[src/rtl/misc_pc_pkg.sv]
// Shared types and constants for the program-counter sequencer.
// Page-cross branch penalty is selected by MISC_PC_BRANCH_PENALTY_EN in the top.
package misc_pc_pkg;

  localparam logic [15:0] PC_RESET_DEFAULT = 16'hFFFC;

  typedef enum logic {
    IDLE  = 1'b0,
    FIXUP = 1'b1
  } state_t;

  typedef enum logic {
    BR_FWD = 1'b0,
    BR_BWD = 1'b1
  } br_dir_t;

  // A negative offset can only borrow out of PCL, a positive one can only carry
  function automatic br_dir_t br_dir_of(input logic [7:0] offset);
    br_dir_t dir;
    if (offset[7]) begin
      dir = BR_BWD;
    end else begin
      dir = BR_FWD;
    end
    return dir;
  endfunction

endpackage

[src/rtl/misc_pc_inc8.sv]
// 8-bit increment/decrement cell with enable and carry/borrow out.
// Used once for PCL and once for PCH.
module misc_pc_inc8 (
  input  logic [7:0] value,
  input  logic       en,
  input  logic       dec,
  output logic [7:0] result,
  output logic       carry
);

  // Pass-through when disabled; carry flags wrap in either direction
  always_comb begin
    result = value;
    carry  = 1'b0;
    if (!en) begin
      result = value;
      carry  = 1'b0;
    end else if (dec) begin
      result = value - 8'd1;
      carry  = (value == 8'h00);
    end else begin
      result = value + 8'd1;
      carry  = (value == 8'hFF);
    end
  end

endmodule

[src/rtl/misc_pc_sequencer.sv]
// 16-bit program counter with increment, byte loads and relative branches.
// Define MISC_PC_BRANCH_PENALTY_EN to fix up PCH in an extra cycle on page-crossing branches.
module misc_pc_sequencer
  import misc_pc_pkg::*;
#(
  parameter logic [15:0] PC_RESET = PC_RESET_DEFAULT
) (
  input  logic       CLK,
  input  logic       RST_N,
  input  logic       sig_INC,
  input  logic       sig_LDL,
  input  logic       sig_LDH,
  input  logic       sig_BR,
  input  logic [7:0] IN_DB,
  output logic [7:0] OUT_PCL,
  output logic [7:0] OUT_PCH,
  output logic       BUSY,
  output logic       PAGE_X
);

  state_t     state_r;
  state_t     state_nxt_s;
  logic [7:0] pcl_r;
  logic [7:0] pch_r;
  logic [7:0] pcl_nxt_s;
  logic [7:0] pch_nxt_s;
  logic       busy_r;
  logic       busy_nxt_s;
  logic       page_x_r;
  logic       page_x_nxt_s;

  logic [7:0] pcl_inc_s;
  logic       pcl_co_s;
  logic [7:0] pch_adj_s;
  logic       pch_co_unused_s;
  logic       pch_en_s;
  logic       pch_dec_s;
  logic       pch_load_s;

  logic [8:0] br_sum_s;
  logic       br_cross_s;
  br_dir_t    br_dir_s;

`ifdef MISC_PC_BRANCH_PENALTY_EN
  br_dir_t    dir_r;
  br_dir_t    dir_nxt_s;
`endif

  // Unsigned 9-bit sum: a positive offset crosses on carry, a negative one on no carry
  assign br_sum_s   = {1'b0, pcl_r} + {1'b0, IN_DB};
  assign br_dir_s   = br_dir_of(IN_DB);
  assign br_cross_s = (br_dir_s == BR_BWD) ? ~br_sum_s[8] : br_sum_s[8];

  misc_pc_inc8 u_pcl_inc (
    .value  (pcl_r),
    .en     (sig_INC),
    .dec    (1'b0),
    .result (pcl_inc_s),
    .carry  (pcl_co_s)
  );

  misc_pc_inc8 u_pch_inc (
    .value  (pch_r),
    .en     (pch_en_s),
    .dec    (pch_dec_s),
    .result (pch_adj_s),
    .carry  (pch_co_unused_s)
  );

  // Command arbitration, FSM next state and next values of the registered outputs
  always_comb begin
    state_nxt_s  = state_r;
    pcl_nxt_s    = pcl_r;
    pch_en_s     = 1'b0;
    pch_dec_s    = 1'b0;
    pch_load_s   = 1'b0;
    busy_nxt_s   = 1'b0;
    page_x_nxt_s = 1'b0;
`ifdef MISC_PC_BRANCH_PENALTY_EN
    dir_nxt_s    = dir_r;
`endif
    case (state_r)
      IDLE: begin
        if (sig_BR) begin
          pcl_nxt_s = br_sum_s[7:0];
`ifdef MISC_PC_BRANCH_PENALTY_EN
          if (br_cross_s) begin
            state_nxt_s = FIXUP;
            dir_nxt_s   = br_dir_s;
            busy_nxt_s  = 1'b1;
          end else begin
            state_nxt_s = IDLE;
          end
`else
          pch_en_s     = br_cross_s;
          pch_dec_s    = (br_dir_s == BR_BWD);
          page_x_nxt_s = br_cross_s;
`endif
        end else if (sig_LDL || sig_LDH) begin
          if (sig_LDL) begin
            pcl_nxt_s = IN_DB;
          end else begin
            pcl_nxt_s = pcl_r;
          end
          pch_load_s = sig_LDH;
        end else if (sig_INC) begin
          pcl_nxt_s = pcl_inc_s;
          pch_en_s  = pcl_co_s;
        end else begin
          pcl_nxt_s = pcl_r;
        end
      end
      FIXUP: begin
        // Commands are ignored here; the requester holds them while BUSY is high
        state_nxt_s  = IDLE;
`ifdef MISC_PC_BRANCH_PENALTY_EN
        pch_en_s     = 1'b1;
        pch_dec_s    = (dir_r == BR_BWD);
        page_x_nxt_s = 1'b1;
`endif
      end
      default: begin
        state_nxt_s = IDLE;
      end
    endcase
  end

  assign pch_nxt_s = pch_load_s ? IN_DB : pch_adj_s;

  // PC, FSM and status registers; reset aborts any pending fixup
  always_ff @(posedge CLK or negedge RST_N) begin
    if (!RST_N) begin
      state_r  <= IDLE;
      pcl_r    <= PC_RESET[7:0];
      pch_r    <= PC_RESET[15:8];
      busy_r   <= 1'b0;
      page_x_r <= 1'b0;
`ifdef MISC_PC_BRANCH_PENALTY_EN
      dir_r    <= BR_FWD;
`endif
    end else begin
      state_r  <= state_nxt_s;
      pcl_r    <= pcl_nxt_s;
      pch_r    <= pch_nxt_s;
      busy_r   <= busy_nxt_s;
      page_x_r <= page_x_nxt_s;
`ifdef MISC_PC_BRANCH_PENALTY_EN
      dir_r    <= dir_nxt_s;
`endif
    end
  end

  assign OUT_PCL = pcl_r;
  assign OUT_PCH = pch_r;
  assign BUSY    = busy_r;
  assign PAGE_X  = page_x_r;

endmodule

[config.mk]
export PLATFORM = asap7
export DESIGN_NAME = misc_pc_sequencer
export DESIGN_NICKNAME = d
export VERILOG_FILES = /design/src/rtl/misc_pc_pkg.sv /design/src/rtl/misc_pc_inc8.sv /design/src/rtl/misc_pc_sequencer.sv
export SDC_FILE = /design/constraint.sdc
export NUM_CORES = 1
export LEC_CHECK = 0
export BUFFER_PORTS_ARGS = -buffer_cell BUFx2_ASAP7_75t_R
export CORE_MARGIN = 1.2
export CORE_UTILIZATION = 45
export CORNER = BC
export CTS_CLUSTER_SIZE = 16
export DETAILED_ROUTE_END_ITERATION = 8
export MAX_ROUTING_LAYER = M5
export PLACE_DENSITY = 0.69
export SYNTH_ARGS = -nofsm -noshare
export SYNTH_HDL_FRONTEND = slang
export SYNTH_SLANG_ARGS = --single-unit
export TNS_END_PERCENT = 5
[constraint.sdc]
# times in ps, capacitances in fF
create_clock -name CLK -period 280 [get_ports CLK]
set_clock_uncertainty 20 [all_clocks]
set_input_delay 14 -clock CLK [delete_from_list [all_inputs] [get_ports CLK]]
set_output_delay 14 -clock CLK [all_outputs]
set_load 5 [all_outputs]
== Word-level counts from Yosys, hierarchy flattened ==
Index checks and enable logic that the tools add are counted.

* Add/subtract/negate cells: 4
* Reduce and logical (&&, ||, !) cells: 4
* Bitwise operators: 1
* Multiplexer cells: 16
* Equal/unequal tests: 2

{| class="wikitable"
|+ Operators with widths
! operator !! count
|-
| 2-to-1 mux 8 bit || 7
|-
| adder 8 x 1 -> 8 bit (second input constant) || 2
|-
| adder 8 x 8 -> 9 bit || 1
|-
| 2-to-1 mux 1 bit || 9
|-
| == test 8 bit (second input constant) || 1
|-
| subtractor 8 x 1 -> 8 bit (second input constant) || 1
|-
| inequality test 3 bit (second input constant) || 1
|-
| nonzero test 3 bit || 1
|-
| AND reduction 2 bit || 1
|-
| nonzero test 2 bit || 1
|-
| logical OR 1 bit || 1
|-
| inverter 1 bit || 1
|}

* Bits in registers: 17
* Word-level logic and storage cells: 30
* Output and inout bits: 18
* Input bits: 14

== Logic depth before layout (Yosys ltp) ==
Gate-level depths: netlist (run 1).

* Depth after elaboration: 6
* Gate-level depth with buffers: 13
* Gate-level depth less buffers: 12

== Cells and area by module ==
From an unflattened synthesis (run 1), not the netlist that was laid out.

* Cells, all modules: 254
* Area, all modules: 29.772 um^2

{| class="wikitable"
|+ Modules (own cells, without submodules)
! module !! area each (um^2) !! instances !! sequential area each (um^2) !! cells each
|-
| misc_pc_sequencer || 20.150 || 1 || 6.444 || 164
|-
| misc_pc_inc8 || 4.811 || 2 || 0.000 || 45
|}

== Worst setup path before layout (run 1) ==
No wires, ideal clock.

* Kind: register to register
* Start point: register pcl_r[0], in the netlist OUT_PCL[0]
* End point: register pch_r[3], in the netlist OUT_PCH[3]
* Required time: 245.3 ps
* Data arrival time: 273.7 ps
* Buffers on the path: 3
* Clock period less this slack: 308.4 ps
* Path slack: -28.4 ps
* Library setup time: 14.7 ps
* Stages on the path, launching flop included: 14
* Cells stage by stage: DFFASRHQNx1 BUFx6f INVx1 AND2x2 FAx1 INVx1 MAJx2 AO221x2 AND3x1 OR4x1 BUFx6f BUFx12f OAI21x1 AO22x2

* Word-level cells in the longest chain between the ends: 5
* Elaborated cells between the ends (all ways): 8
* Those cells by class: add/sub: 1; eq/ne: 1; mux: 4; bitwise: 1; reduce/logical: 1

{| class="wikitable"
|+ RTL lines
! what !! line !! text
|-
| start: declaration || misc_pc_sequencer.sv:23 || <nowiki>logic [7:0] pcl_r;</nowiki>
|-
| start signal: assignment || misc_pc_sequencer.sv:134 || <nowiki>pcl_r <= PC_RESET[7:0];</nowiki>
|-
| start signal: assignment || misc_pc_sequencer.sv:143 || <nowiki>pcl_r <= pcl_nxt_s;</nowiki>
|-
| adder 8 x 8 -> 9 bit or == test 8 bit (tied branches) || misc_pc_sequencer.sv:50, misc_pc_inc8.sv:23 ||
|-
| inverter 1 bit or 2-to-1 mux 1 bit (tied branches) || misc_pc_sequencer.sv:52, misc_pc_sequencer.sv:106 ||
|-
| 2-to-1 mux 1 bit (on tied branches) || misc_pc_sequencer.sv:52, misc_pc_sequencer.sv:99 ||
|-
| 2-to-1 mux 1 bit * || misc_pc_sequencer.sv:84 || <nowiki>if (sig_BR) begin</nowiki>
|-
| nonzero test 2 bit (no line) * || - ||
|-
| end signal: assignment || misc_pc_sequencer.sv:135 || <nowiki>pch_r <= PC_RESET[15:8];</nowiki>
|-
| end signal: assignment || misc_pc_sequencer.sv:144 || <nowiki>pch_r <= pch_nxt_s;</nowiki>
|-
| end: declaration || misc_pc_sequencer.sv:24 || <nowiki>logic [7:0] pch_r;</nowiki>
|}

Mark *: on every way between the ends. The rest lies on a longest branch, timed or not.
A chain may end at the register's enable or synchronous reset.

== Worst setup path after layout (run 1) ==
* Start point: register pcl_r[0], in the netlist OUT_PCL[0]
* End point: register pch_r[5], in the netlist OUT_PCH[5]

Same word-level chain as after synthesis.

==> parameters.txt, run 1 <==
Parameter                              Value

Synthesis
  Area share of and/or/nand/nor cells after synthesis ... 0.235
  Count of warnings emitted by yosys ... 1
  Fraction of the mapped netlist area in compound gates ... 0.300
  Sequential element share of the synthesized area ... 0.233
  Biggest area consumer among synthesized cells ... DFFASRHQNx1
  Top cells by area in the synthesized netlist ... DFFASRHQNx1 (23%), AO21x1 (7.6%), XNOR2x2 (7.0%)
  Post-synthesis instance area ... 27.6 um^2
  Syn_area_per_cell ... 0.122 um^2
  Ys flop type ... DFFASRHQNx1
  Dominant combinational cell family by area after synthesis ... compound AO/OA/AOI/OAI gates
  Number of unique standard cell types used by synthesis ... 39
  Number of storage elements in the synthesis netlist ... 17
  Fraction of synthesis flops using an asynchronous set or reset pin ... 1.00
  Xor-xnor portion of the synthesized cell area ... 0.0813
  Share of synthesized cell area in full adder, half adder and majority cells ... 0.0459
  Number of cells produced by synthesis ... 226
  Area share of the leading cell type in the synthesized netlist ... 0.233

Cells and area
  Final std cell area, no fill ... 33.4 um^2
  NumNets Final ... 309
  Layout overhead on the synthesized area ... 21.0%
  Post-layout utilization of the core ... 0.568
  Register area ... 6.44 um^2
  Inserted Diodes ... 0
  Non-filler cells, final ... 347
  Filler instances ... 350
  Fraction of layout instances using a drive strength above 1 ... 0.440
  Multi-input gate area in the final layout ... 18.4 um^2

Die
  Number of core rows ... 28
  Initial core utilization ... 0.470
  Die extent in y ... 10.2 um
  Chip width ... 10.2 um
  Die ar. ... 105 um^2
  Number of placed I/O pins ... 32
  Area inside the core boundary ... 58.8 um^2

Outcome
  Violated checks ... negative setup slack
  Outcome ... finished with violations

STA
  Relative slew margins ... 0.764
  Final period utilization ... 1.02
  Final setup slack of the worst path ... -5.19 ps
  Final count of hold timing violations ... 0
  Clock period minus worst slack ... 285 ps
  Measured slew at the worst slew-check pin ... 75.5 ps
  Max-slew violations ... 0
  RSZ-0062 raised after global routing ... true
  Final setup violating endpoints ... 7
  Peak clock frequency supported by timing ... 3.51 GHz

Setup path
  Count of buffering cells on the critical path with inverters included ... 3
  Ordered list of cells on the worst path ... INVx6 > AND2x4 > FAx1 > INVx1 > MAJx2 > AO221x2 > AOI211x1 > OR4x2 > BUFx6f > OAI21x1 > AO22x1
  Library cell contributing the largest single delay on the critical path ... DFFASRHQNx1
  Top fanout value on the critical path ... 6
  Category of the worst setup path launch point ... flop
  Critical Path AT ... 288 ps
  Data required time at the worst endpoint ... 283 ps
  Critical path's top delay family ... compound AO/OA/AOI/OAI gates
  Max stage delay on crit path ... 58 ps
  CP Capture Type ... flop
  Critical path class ... reg -> reg

Min path
  Worst hold path class ... in -> reg

Power and ir drop
  Static leakage ... 18.8 nW
  Pwr per Cell Area ... 24000 nW/um^2
  Worst ir drop on vdd ... 3.78 mV

Clock tree
  CTS buffer count ... 3
  Sink Count ... 17
  Clock latency reported for the late side of the worst-skew pair ... 34 ps
  Clock tree from TritonCTS ... done
  Clock transition at the register clock pins on the worst setup and hold paths after CTS ... 25 ps
  H-tree depth ... 1
  Worst-case clock buffer depth ... 2
  CTS root buffer ... BUFx2

Drt
  Overall routed net length ... 613 um
  Routed length per placed instance ... 1.77 um
  Remaining antenna violation count ... 0
  Remaining design rule violation count ... 0
  Total vias in the final route ... 2352
  Count of TritonRoute iterations in the first routing pass ... 4
  Vias per Instance ... 6.78
  Starting DRT DRC Count ... 62

Placement
  Routability cong. ... 0.629
  Count of input and output buffers ... 30
  Worst slack at placement ... -8.17 ps
  Instance area at placement ... 31.8 um^2
  Inst Count DP ... 325
  Detailed placer's ending HPWL ... 475 um

GRT
  First-pass GRT wire length ... 1.03 mm
  Maximum number of pins on one net before global-route repair ... 18
  All-Layer GR Usage ... 0.0995
  Vias in the first global route ... 2260
  GR Util M2 ... 0.172
  Grt ovf ... 0
  Busiest metal layer after global routing ... M2
  M3 Use GR ... 0.161
  Global-route track usage on M4 ... 0.0123

Job
  # Max-Cap Violations ... 0
## layer usage
metal | up-vias | wire (um)
M6 | 0 | 0
M5 | 0 | 26
M4 | 21 | 51
M7 | - | 0
M1 | 911 | -
M2 | 1277 | 230
M3 | 143 | 305
## final timing paths
path	from	end	slack [ps]	cells after the start
max	OUT_PCL[0]	OUT_PCH[5]	-5	11
min	IN_DB[7]	PAGE_X	0.005	3
max reg2reg	OUT_PCL[0]	OUT_PCH[5]	-5	11
min reg2reg	OUT_PCH[6]	OUT_PCH[6]	29	1
max in group asynchronous	RST_N	OUT_PCL[3]	199	4
min in group asynchronous	RST_N	PAGE_X	0.7	4
## kinds of logic after synthesis
group                      Yosys count
and+or+nand+nor                     71
other                                2
buffers and inverters               41
xor gates and xnor gates            14
adders and majority gates            8
AOI/OAI and AO/OA                   73
DFF                                 17
## worst register-to-register path: stages, from the launching register on
cell,delay (ps)
DFFASRHQNx1,58
INVx6,10
AND2x4,15
FAx1,12
INVx1,15
MAJx2,21
AO221x2,27
AOI211x1,14
OR4x2,40
BUFx6f,20
OAI21x1,6
AO22x1,17
## through the flow
step | hold WS (ps) | setup TNS, ps | power (mW)
global placement | 6.46 | -23.8 | 0.736
finish | 0.00463 | -27.0 | 0.801
floorplan | -31.8 | -34.1 | 0.660
detailed placement | 6.16 | -44.4 | 0.740
global route | 0.808 | -86.4 | 0.831
CTS | 0.130 | -35.5 | 0.801
## area by class of cell
cell class              instances  area share
clock buffers                   4     0.00873
inverters                      27      0.0401
multi-input cells             166       0.550
flip-flops and latches         17       0.193
well taps                      56      0.0489
tie cells                      18      0.0236
repair buffers                 59       0.136
## synthesized netlist by cell type, types with 2 or more instances
master,n
INVx2,3
FAx1,3
NAND2x1,10
AO21x1,24
OA211x2,9
XOR2x2,2
MAJx2,5
BUFx3,2
OR2x2,4
OR3x1,6
INVx1,23
OA22x2,2
OR3x2,2
AO221x1,6
AND3x1,14
XNOR2x2,12
AO32x1,6
AND2x2,13
AOI21x1,2
NOR2x1,10
AO22x1,4
AOI22x1,2
AND4x1,4
OAI21x1,8
DFFASRHQNx1,17
AND5x1,2
OR4x1,5
OA21x2,6
BUFx6f,4
BUFx2,7
## placed cells by master, fill, tap and decap left out, types with 5 or more instances in the layout
master,netlist,routed
TIEHIx1,1,17
NOR2x1,10,10
NAND2x1,10,10
DFFASRHQNx1,17,17
INVx1,23,21
BUFx3,2,12
OAI21x1,8,8
OA211x2,9,9
AO221x1,6,6
AND2x2,13,12
AO32x1,6,6
BUFx2,7,50
AND3x1,14,14
AO21x1,24,24
OR3x1,6,6
OA21x2,6,6
MAJx2,5,5
XNOR2x2,12,12
## power by group
| part | leakage (nW) | internal (mW) | switching [mW] | total [mW] |
|---|---|---|---|---|
| clock network | 0.174 | 0.0191 | 0.0321 | 0.0512 |
| logic | 16.6 | 0.273 | 0.273 | 0.546 |
| registers | 1.99 | 0.143 | 0.0616 | 0.204 |
| total | 18.8 | 0.435 | 0.366 | 0.801 |
## repair_timing
action                                  in CTS  in global routing
setup buffers                                2                  0
hold buffers                                15                  0
endpoints found under the setup margin       8                 10
pin swaps                                    7                  2
hold endpoints to repair                    29                  0
gates resized for setup                      1                  0
cloned                                       1                  0
## sequential cells by signal, summed over array words and instances, names as in the netlist
register and flops:
OUT_PCH 8, OUT_PCL 8, PAGE_X 1
(Power assumes the default switching activity.)
==> run 2: changes to the inputs <==
--- a/config.mk
+++ b/config.mk
@@ -7,12 +7,12 @@
 export LEC_CHECK = 0
 export BUFFER_PORTS_ARGS = -buffer_cell BUFx2_ASAP7_75t_R
 export CORE_MARGIN = 1.2
-export CORE_UTILIZATION = 45
+export CORE_UTILIZATION = 52
 export CORNER = BC
 export CTS_CLUSTER_SIZE = 16
 export DETAILED_ROUTE_END_ITERATION = 8
 export MAX_ROUTING_LAYER = M5
-export PLACE_DENSITY = 0.69
+export PLACE_DENSITY = 0.78
 export SYNTH_ARGS = -nofsm -noshare
 export SYNTH_HDL_FRONTEND = slang
 export SYNTH_SLANG_ARGS = --single-unit
==> run 2 against run 1 <==
- register-to-register slack got worse by 5 ps
- routed wire length shrank 3.6%
- largest power group unchanged
- non-clock buffer count down 1
- sequential power hardly changed
- die area down 10%
- final cell count decreased by 1.4%
- core utilization up 8.5 points
- sequential share of layout area increased by 0.14 points
- clock power fell by 1%
- combinational power fell by 0.9%
- setup slack got worse by 4.7 ps
- critical path type unchanged
- fmax decreased by 1.6%
- the run still ends with negative setup slack unresolved
==> parameters.txt, run 2 (same netlist as run 1, synthesis figures left out) <==
Parameter                              Value

Die
  Number of core rows ... 26 (-7.1%)
  Initial core utilization ... 0.544 (+0.0739)
  Die extent in y ... 9.69 um (-5.3%)
  Chip width ... 9.69 um (-5.3%)
  Area inside the core boundary ... 50.8 um^2 (-14%)
  Number of placed I/O pins ... 32 (unchanged)
  Die ar. ... 93.8 um^2 (-10%)

STA
  Final count of hold timing violations ... 0 (unchanged)
  Final period utilization ... 1.04 (+0.0169)
  Measured slew at the worst slew-check pin ... 73.8 ps (-1.68 ps)
  Peak clock frequency supported by timing ... 3.45 GHz (-1.6%)
  Max-slew violations ... 0 (unchanged)
  Final TNS setup ... -40.3 ps (-13.2 ps)
  Clock period minus worst slack ... 290 ps (+4.74 ps)
  RSZ-0062 raised after global routing ... true
  Relative slew margins ... 0.769 (+0.00524)
  Final setup slack of the worst path ... -9.92 ps (-4.74 ps)
  Final setup violating endpoints ... 8 (+1)

Drt
  Starting DRT DRC Count ... 69 (+11%)
  Vias per Instance ... 7.00 (+3.3%)
  Overall routed net length ... 591 um (-3.6%)
  Remaining design rule violation count ... 0 (unchanged)
  Total vias in the final route ... 2395 (+1.8%)
  Routed length per placed instance ... 1.73 um (-2.2%)
  Remaining antenna violation count ... 0 (unchanged)
  Count of TritonRoute iterations in the first routing pass ... 4 (unchanged)

Cells and area
  Leading cell type in the layout, fill and taps excluded ... BUFx2
  Non-filler cells, final ... 342 (-1.4%)
  Multi-input gate area in the final layout ... 18.4 um^2 (unchanged)
  Inserted Diodes ... 0 (unchanged)
  Fraction of layout instances using a drive strength above 1 ... 0.438 (-0.00193)
  Register area ... 6.44 um^2 (unchanged)
  Layout overhead on the synthesized area ... 20.2%
  Top library cells by usage in the layout, fill and taps aside ... BUFx2 (52), AO21x1 (24), INVx1 (21)
  Filler instances ... 309 (-12%)
  NumNets Final ... 308 (-0.32%)

Placement
  Count of input and output buffers ... 30 (unchanged)
  Routability cong. ... 0.634 (+0.76%)
  Inst Count DP ... 320 (-1.5%)
  Detailed placer's ending HPWL ... 450 um (-5.3%)

Outcome
  Outcome ... finished with violations
  Violated checks ... negative setup slack

Setup path
  Ordered list of cells on the worst path ... INVx6 > AND2x4 > FAx1 > INVx1 > FAx1 > INVx1 > MAJx2 > AO221x1 > NAND2x1 > XNOR2x2 > OR4x1 > AND3x1
  Data required time at the worst endpoint ... 292 ps (+9 ps)
  Max stage delay on crit path ... 57 ps (about the same)
  Critical path class ... reg -> reg
  Critical Path AT ... 302 ps (+14 ps)
  Library cell contributing the largest single delay on the critical path ... DFFASRHQNx1
  Category of the worst setup path launch point ... flop
  CP Capture Type ... flop
  Critical path's top delay family ... simple AND/OR/NAND/NOR gates
  Top fanout value on the critical path ... 2 (-4)
  Count of buffering cells on the critical path with inverters included ... 3 (unchanged)

Clock tree
  CTS root buffer ... BUFx2
  Worst-case clock buffer depth ... 2 (unchanged)
  Clock transition at the register clock pins on the worst setup and hold paths after CTS ... 24 ps (about the same)
  H-tree depth ... 1 (unchanged)
  CTS buffer count ... 3 (unchanged)
  Clock latency reported for the late side of the worst-skew pair ... 34 ps (about the same)
  Clock tree from TritonCTS ... done
  Post-CTS setup buffer count ... 0 (-2)
  Sink Count ... 17 (unchanged)

GRT
  First-pass GRT wire length ... 957 um (-7.0%)
  Vias in the first global route ... 2197 (-2.8%)
  Maximum number of pins on one net before global-route repair ... 18 (unchanged)
  Grt ovf ... 0 (unchanged)
  All-Layer GR Usage ... 0.104 (+0.00426)

Power and ir drop
  Tot Pwr ... 796 uW (-0.58%)
  Static leakage ... 18.6 nW (-1.1%)
  Pwr per Cell Area ... 24000 nW/um^2 (+0.12%)
  Worst ir drop on vdd ... 3.68 mV (-2.8%)

Job
  # Max-Cap Violations ... 0 (unchanged)

Min path
  Worst hold path class ... in -> async
## run 2: cell count changes in the layout (fill, tap and decap cells not counted)
cell	change
BUFx2	+2
BUFx3	-3
## run 2: metal layers
metal,GRT usage,up-vias,wire length [um]
M1,-,909,-
M2,0.174,1316,209
M3,0.170,146,298
M4,0.0152,24,60
M5,0.0251,0,23
M6,-,0,0
M7,-,-,0
## run 2: tightest hold or removal path, cell delays in order
cell	delay (ps)
BUFx2	10
BUFx2	11
BUFx2	11
BUFx2	35
## run 2: report_power, final
group | total (mW) | switching (mW) | internal [mW]
sequential | 0.205 | 0.0623 | 0.143
clock | 0.0505 | 0.0314 | 0.0191
combinational | 0.541 | 0.271 | 0.270
total | 0.796 | 0.365 | 0.431
## run 2: worst paths after layout
kind	to	slack, ps	from	cells past startpoint
worst max-delay path	OUT_PCL[7]	-10	OUT_PCL[0]	12
worst min-delay path	PAGE_X	0.2	RST_N	4
worst max register to register	OUT_PCL[7]	-10	OUT_PCL[0]	12
worst min register to register	OUT_PCH[6]	28	OUT_PCH[6]	1
max in group asynchronous	OUT_PCL[3]	200	RST_N	4
min in group CLK	OUT_PCL[6]	2	IN_DB[6]	5
## run 2: stage by stage
| stage | setup WS (ps) | hold slack, ps | area (um^2) | utilization |
|---|---|---|---|---|
| floorplan | -9.57 | -31.8 | 28.5 | - |
| global placement | -4.82 | 6.08 | 31.6 | 0.621 |
| detailed placement | -8.27 | 5.86 | 31.6 | 0.621 |
| CTS | -10.5 | 1.62 | 33.2 | 0.653 |
| global route | -16.2 | 0.237 | 33.2 | 0.653 |
| finish | -9.92 | 0.231 | 33.2 | 0.653 |
## run 2: area by class of cell
cell class,instances,area share
Multi-Input combinational cell,166,0.554
Clock buffer,4,0.00879
Inverter,27,0.0404
Timing Repair Buffer,58,0.134
Tie cell,18,0.0237
Sequential cell,17,0.194
Tap cell,52,0.0457
## run 2: what timing repair did
item / 4_1_cts / 5_1_grt
setup endpoints to repair: 8 / 10
hold endpoints to repair: 30 / 0
pin swaps: 7 / 1
gates resized for setup: 1 / 0
hold buffers: 17 / 0
gates cloned: 1 / 0
==> run 3: changes to the inputs <==
--- a/config.mk
+++ b/config.mk
@@ -7,12 +7,12 @@
 export LEC_CHECK = 0
 export BUFFER_PORTS_ARGS = -buffer_cell BUFx2_ASAP7_75t_R
 export CORE_MARGIN = 1.2
-export CORE_UTILIZATION = 52
+export CORE_UTILIZATION = 58
 export CORNER = BC
 export CTS_CLUSTER_SIZE = 16
 export DETAILED_ROUTE_END_ITERATION = 8
 export MAX_ROUTING_LAYER = M5
-export PLACE_DENSITY = 0.78
+export PLACE_DENSITY = 0.82
 export SYNTH_ARGS = -nofsm -noshare
 export SYNTH_HDL_FRONTEND = slang
 export SYNTH_SLANG_ARGS = --single-unit
==> constraint.sdc (replaced) <==
# times in ps, capacitances in fF
create_clock -name CLK -period 303 [get_ports CLK]
set_clock_uncertainty 20 [all_clocks]
set_input_delay 15.15 -clock CLK [delete_from_list [all_inputs] [get_ports CLK]]
set_output_delay 15.15 -clock CLK [all_outputs]
set_load 5 [all_outputs]
==> run 3 against run 2 <==
- the flow now finishes without violations
- global-route usage up 0.18 points
- critical endpoint is now OUT_PCH[2]
- setup slack better by 27 ps
- combinational power down 11%
- clock-buffer cell count unchanged
- largest power group unchanged
- non-clock buffer count down 9
- final area down 2.5%
==> parameters.txt, run 3 (same netlist as run 1, synthesis figures left out) <==
Parameter                              Value

Placement
  Detailed placer's ending HPWL ... 439 um (-2.4%)
  Inst Count DP ... 313 (-2.2%)
  Instance area at placement ... 30.9 um^2 (-2.2%)
  Count of input and output buffers ... 30 (unchanged)
  Routability cong. ... 0.614 (-3.1%)

Setup path
  CP Capture Type ... flop
  Data required time at the worst endpoint ... 304 ps (+13 ps)
  Ordered list of cells on the worst path ... INVx2 > AND2x2 > FAx1 > INVx1 > MAJx2 > AO221x2 > AND3x1 > OR4x1 > BUFx3 > OAI21x1 > AO22x1
  Critical path's top delay family ... simple AND/OR/NAND/NOR gates
  Critical path class ... reg -> reg
  Top fanout value on the critical path ... 10 (+8)
  Critical Path AT ... 287 ps (-14 ps)
  Count of buffering cells on the critical path with inverters included ... 3 (unchanged)
  Category of the worst setup path launch point ... flop
  Max stage delay on crit path ... 48 ps (-10 ps)
  Library cell contributing the largest single delay on the critical path ... DFFASRHQNx1

Drt
  Count of TritonRoute iterations in the first routing pass ... 4 (unchanged)
  Overall routed net length ... 569 um (-3.7%)
  Starting DRT DRC Count ... 60 (-13%)
  Total vias in the final route ... 2318 (-3.2%)
  Remaining antenna violation count ... 0 (unchanged)
  Routed length per placed instance ... 1.72 um (-0.52%)
  Remaining design rule violation count ... 0 (unchanged)
  Vias per Instance ... 7.00 (about the same)

Cells and area
  Final std cell area, no fill ... 32.4 um^2 (-2.5%)
  Fraction of layout instances using a drive strength above 1 ... 0.413 (-0.0251)
  Top library cells by usage in the layout, fill and taps aside ... BUFx2 (47), AO21x1 (24), INVx1 (22)
  Layout overhead on the synthesized area ... 17.2%
  Non-filler cells, final ... 331 (-3.2%)
  NumNets Final ... 299 (-2.9%)
  Leading cell type in the layout, fill and taps excluded ... BUFx2
  Inserted Diodes ... 0 (unchanged)

STA
  Measured slew at the worst slew-check pin ... 79.4 ps (+5.56 ps)
  Peak clock frequency supported by timing ... 3.50 GHz (+1.5%)
  Final period utilization ... 0.943 (-0.0925)
  Final TNS setup ... 0 ps (+40.3 ps)
  Clock period minus worst slack ... 286 ps (-4.22 ps)
  Hold_ws ... 1.25 ps (+1.02 ps)
  RSZ-0062 raised after global routing ... false
  Final count of hold timing violations ... 0 (unchanged)
  Relative slew margins ... 0.752 (-0.0174)
  Final setup violating endpoints ... 0 (-8)
  Max-slew violations ... 0 (unchanged)

Clock tree
  Clock tree from TritonCTS ... done
  Sink Count ... 17 (unchanged)
  CTS buffer count ... 3 (unchanged)
  CTS root buffer ... BUFx2
  Post-CTS setup buffer count ... 0 (unchanged)
  Worst-case clock buffer depth ... 2 (unchanged)
  H-tree depth ... 1 (unchanged)
  Clock latency reported for the late side of the worst-skew pair ... 34 ps (about the same)
  Clock transition at the register clock pins on the worst setup and hold paths after CTS ... 24 ps (about the same)

Min path
  Worst hold path class ... in -> reg

Power and ir drop
  Portion of total power attributed to combinational logic ... 0.651 (-0.028)
  Static leakage ... 18.0 nW (-3.3%)
  Switching fraction of total power ... 0.450 (-0.00857)
  Fraction of power consumed by sequential logic ... 0.261 (+0.004)
  Pwr per Cell Area ... 22700 nW/um^2 (-5.3%)
  Share of total power in the clock network ... 0.088 (+0.025)
  Int Power ... 405 uW (-6.2%)
  NetSw ... 331 uW (-9.4%)
  Worst ir drop on vdd ... 3.84 mV (+4.4%)
  Tot Pwr ... 735 uW (-7.7%)

Die
  Die ar. ... 86.5 um^2 (-7.8%)
  Number of core rows ... 25 (-3.8%)
  Area inside the core boundary ... 46.3 um^2 (-8.9%)
  Die extent in y ... 9.30 um (-4.0%)
  Chip width ... 9.30 um (-4.0%)
  Number of placed I/O pins ... 32 (unchanged)
  Initial core utilization ... 0.597 (+0.0529)

Job
  # Max-Cap Violations ... 0 (unchanged)

GRT
  All-Layer GR Usage ... 0.106 (+0.00182)
  Maximum number of pins on one net before global-route repair ... 20 (+2)
  Grt ovf ... 0 (unchanged)
  Vias in the first global route ... 2122 (-3.4%)
  First-pass GRT wire length ... 938 um (-2.0%)

Outcome
  Outcome ... finished clean
[run 3: per-layer routing]
| layer | vias to the layer above | global-route usage | wire length [um] |
|---|---|---|---|
| M2 | 1249 | 0.184 | 210 |
| M7 | - | - | 0 |
| M1 | 891 | - | - |
| M3 | 158 | 0.172 | 287 |
| M5 | 0 | 0.0223 | 21 |
| M4 | 20 | 0.0131 | 49 |
| M6 | 0 | - | 0 |
[run 3: worst reg2reg max path: cells and delay by family (launching register included)]
family / cells / stage delay, ps
AO/OA/AOI/OAI: 3 / 55
adder cells (fa/ha/maj): 2 / 39
buffers and inverters: 3 / 49
flip-flops: 1 / 48
AND/OR/NAND/NOR: 3 / 63
[run 3: path summary, 6_finish.rpt]
path | startpoint | to | slack [ps] | cells after the start
min | IN_DB[7] | PAGE_X | 1 | 3
max | OUT_PCL[0] | OUT_PCH[2] | 17 | 11
max in group asynchronous | RST_N | OUT_PCL[4] | 218 | 4
min in group asynchronous | RST_N | OUT_PCL[0] | 2 | 4
min reg2reg | OUT_PCH[6] | OUT_PCH[6] | 29 | 1
max reg2reg | OUT_PCL[0] | OUT_PCH[2] | 17 | 11
[run 3: power groups by stage]
| stage | sequential (mW) | clock, mW | combinational, mW |
|---|---|---|---|
| after floorplan | 0.178 | 0 | 0.430 |
| after global placement | 0.194 | 0 | 0.469 |
| after detailed placement | 0.195 | 0 | 0.473 |
| after CTS | 0.192 | 0.0659 | 0.480 |
| after global routing | 0.195 | 0.0685 | 0.500 |
| final | 0.192 | 0.0648 | 0.479 |
[run 3: area by class of cell]
cell class,count,area [um^2]
flip-flops and latches,17,6.44
multi-input cells,166,18.3
repair buffers,49,3.65
clock buffers,4,0.452
fillers,292,13.9
well taps,50,1.46
inverters,27,1.27
tie cells,18,0.787
[run 3: timing repair]
action                                  in CTS  in global routing
hold buffers                                13                  1
endpoints found under the hold margin       26                  1
endpoints found under the setup margin       0                  0
resized for setup                            0                  0
[run 3: per-stage QoR]
step            util  setup WS, ps
2_1_floorplan      -          5.13
3_5_place_dp   0.667          21.1
6_report       0.699          17.3
5_1_grt        0.699          5.55
3_3_place_gp   0.667          23.3
4_1_cts        0.697          17.5
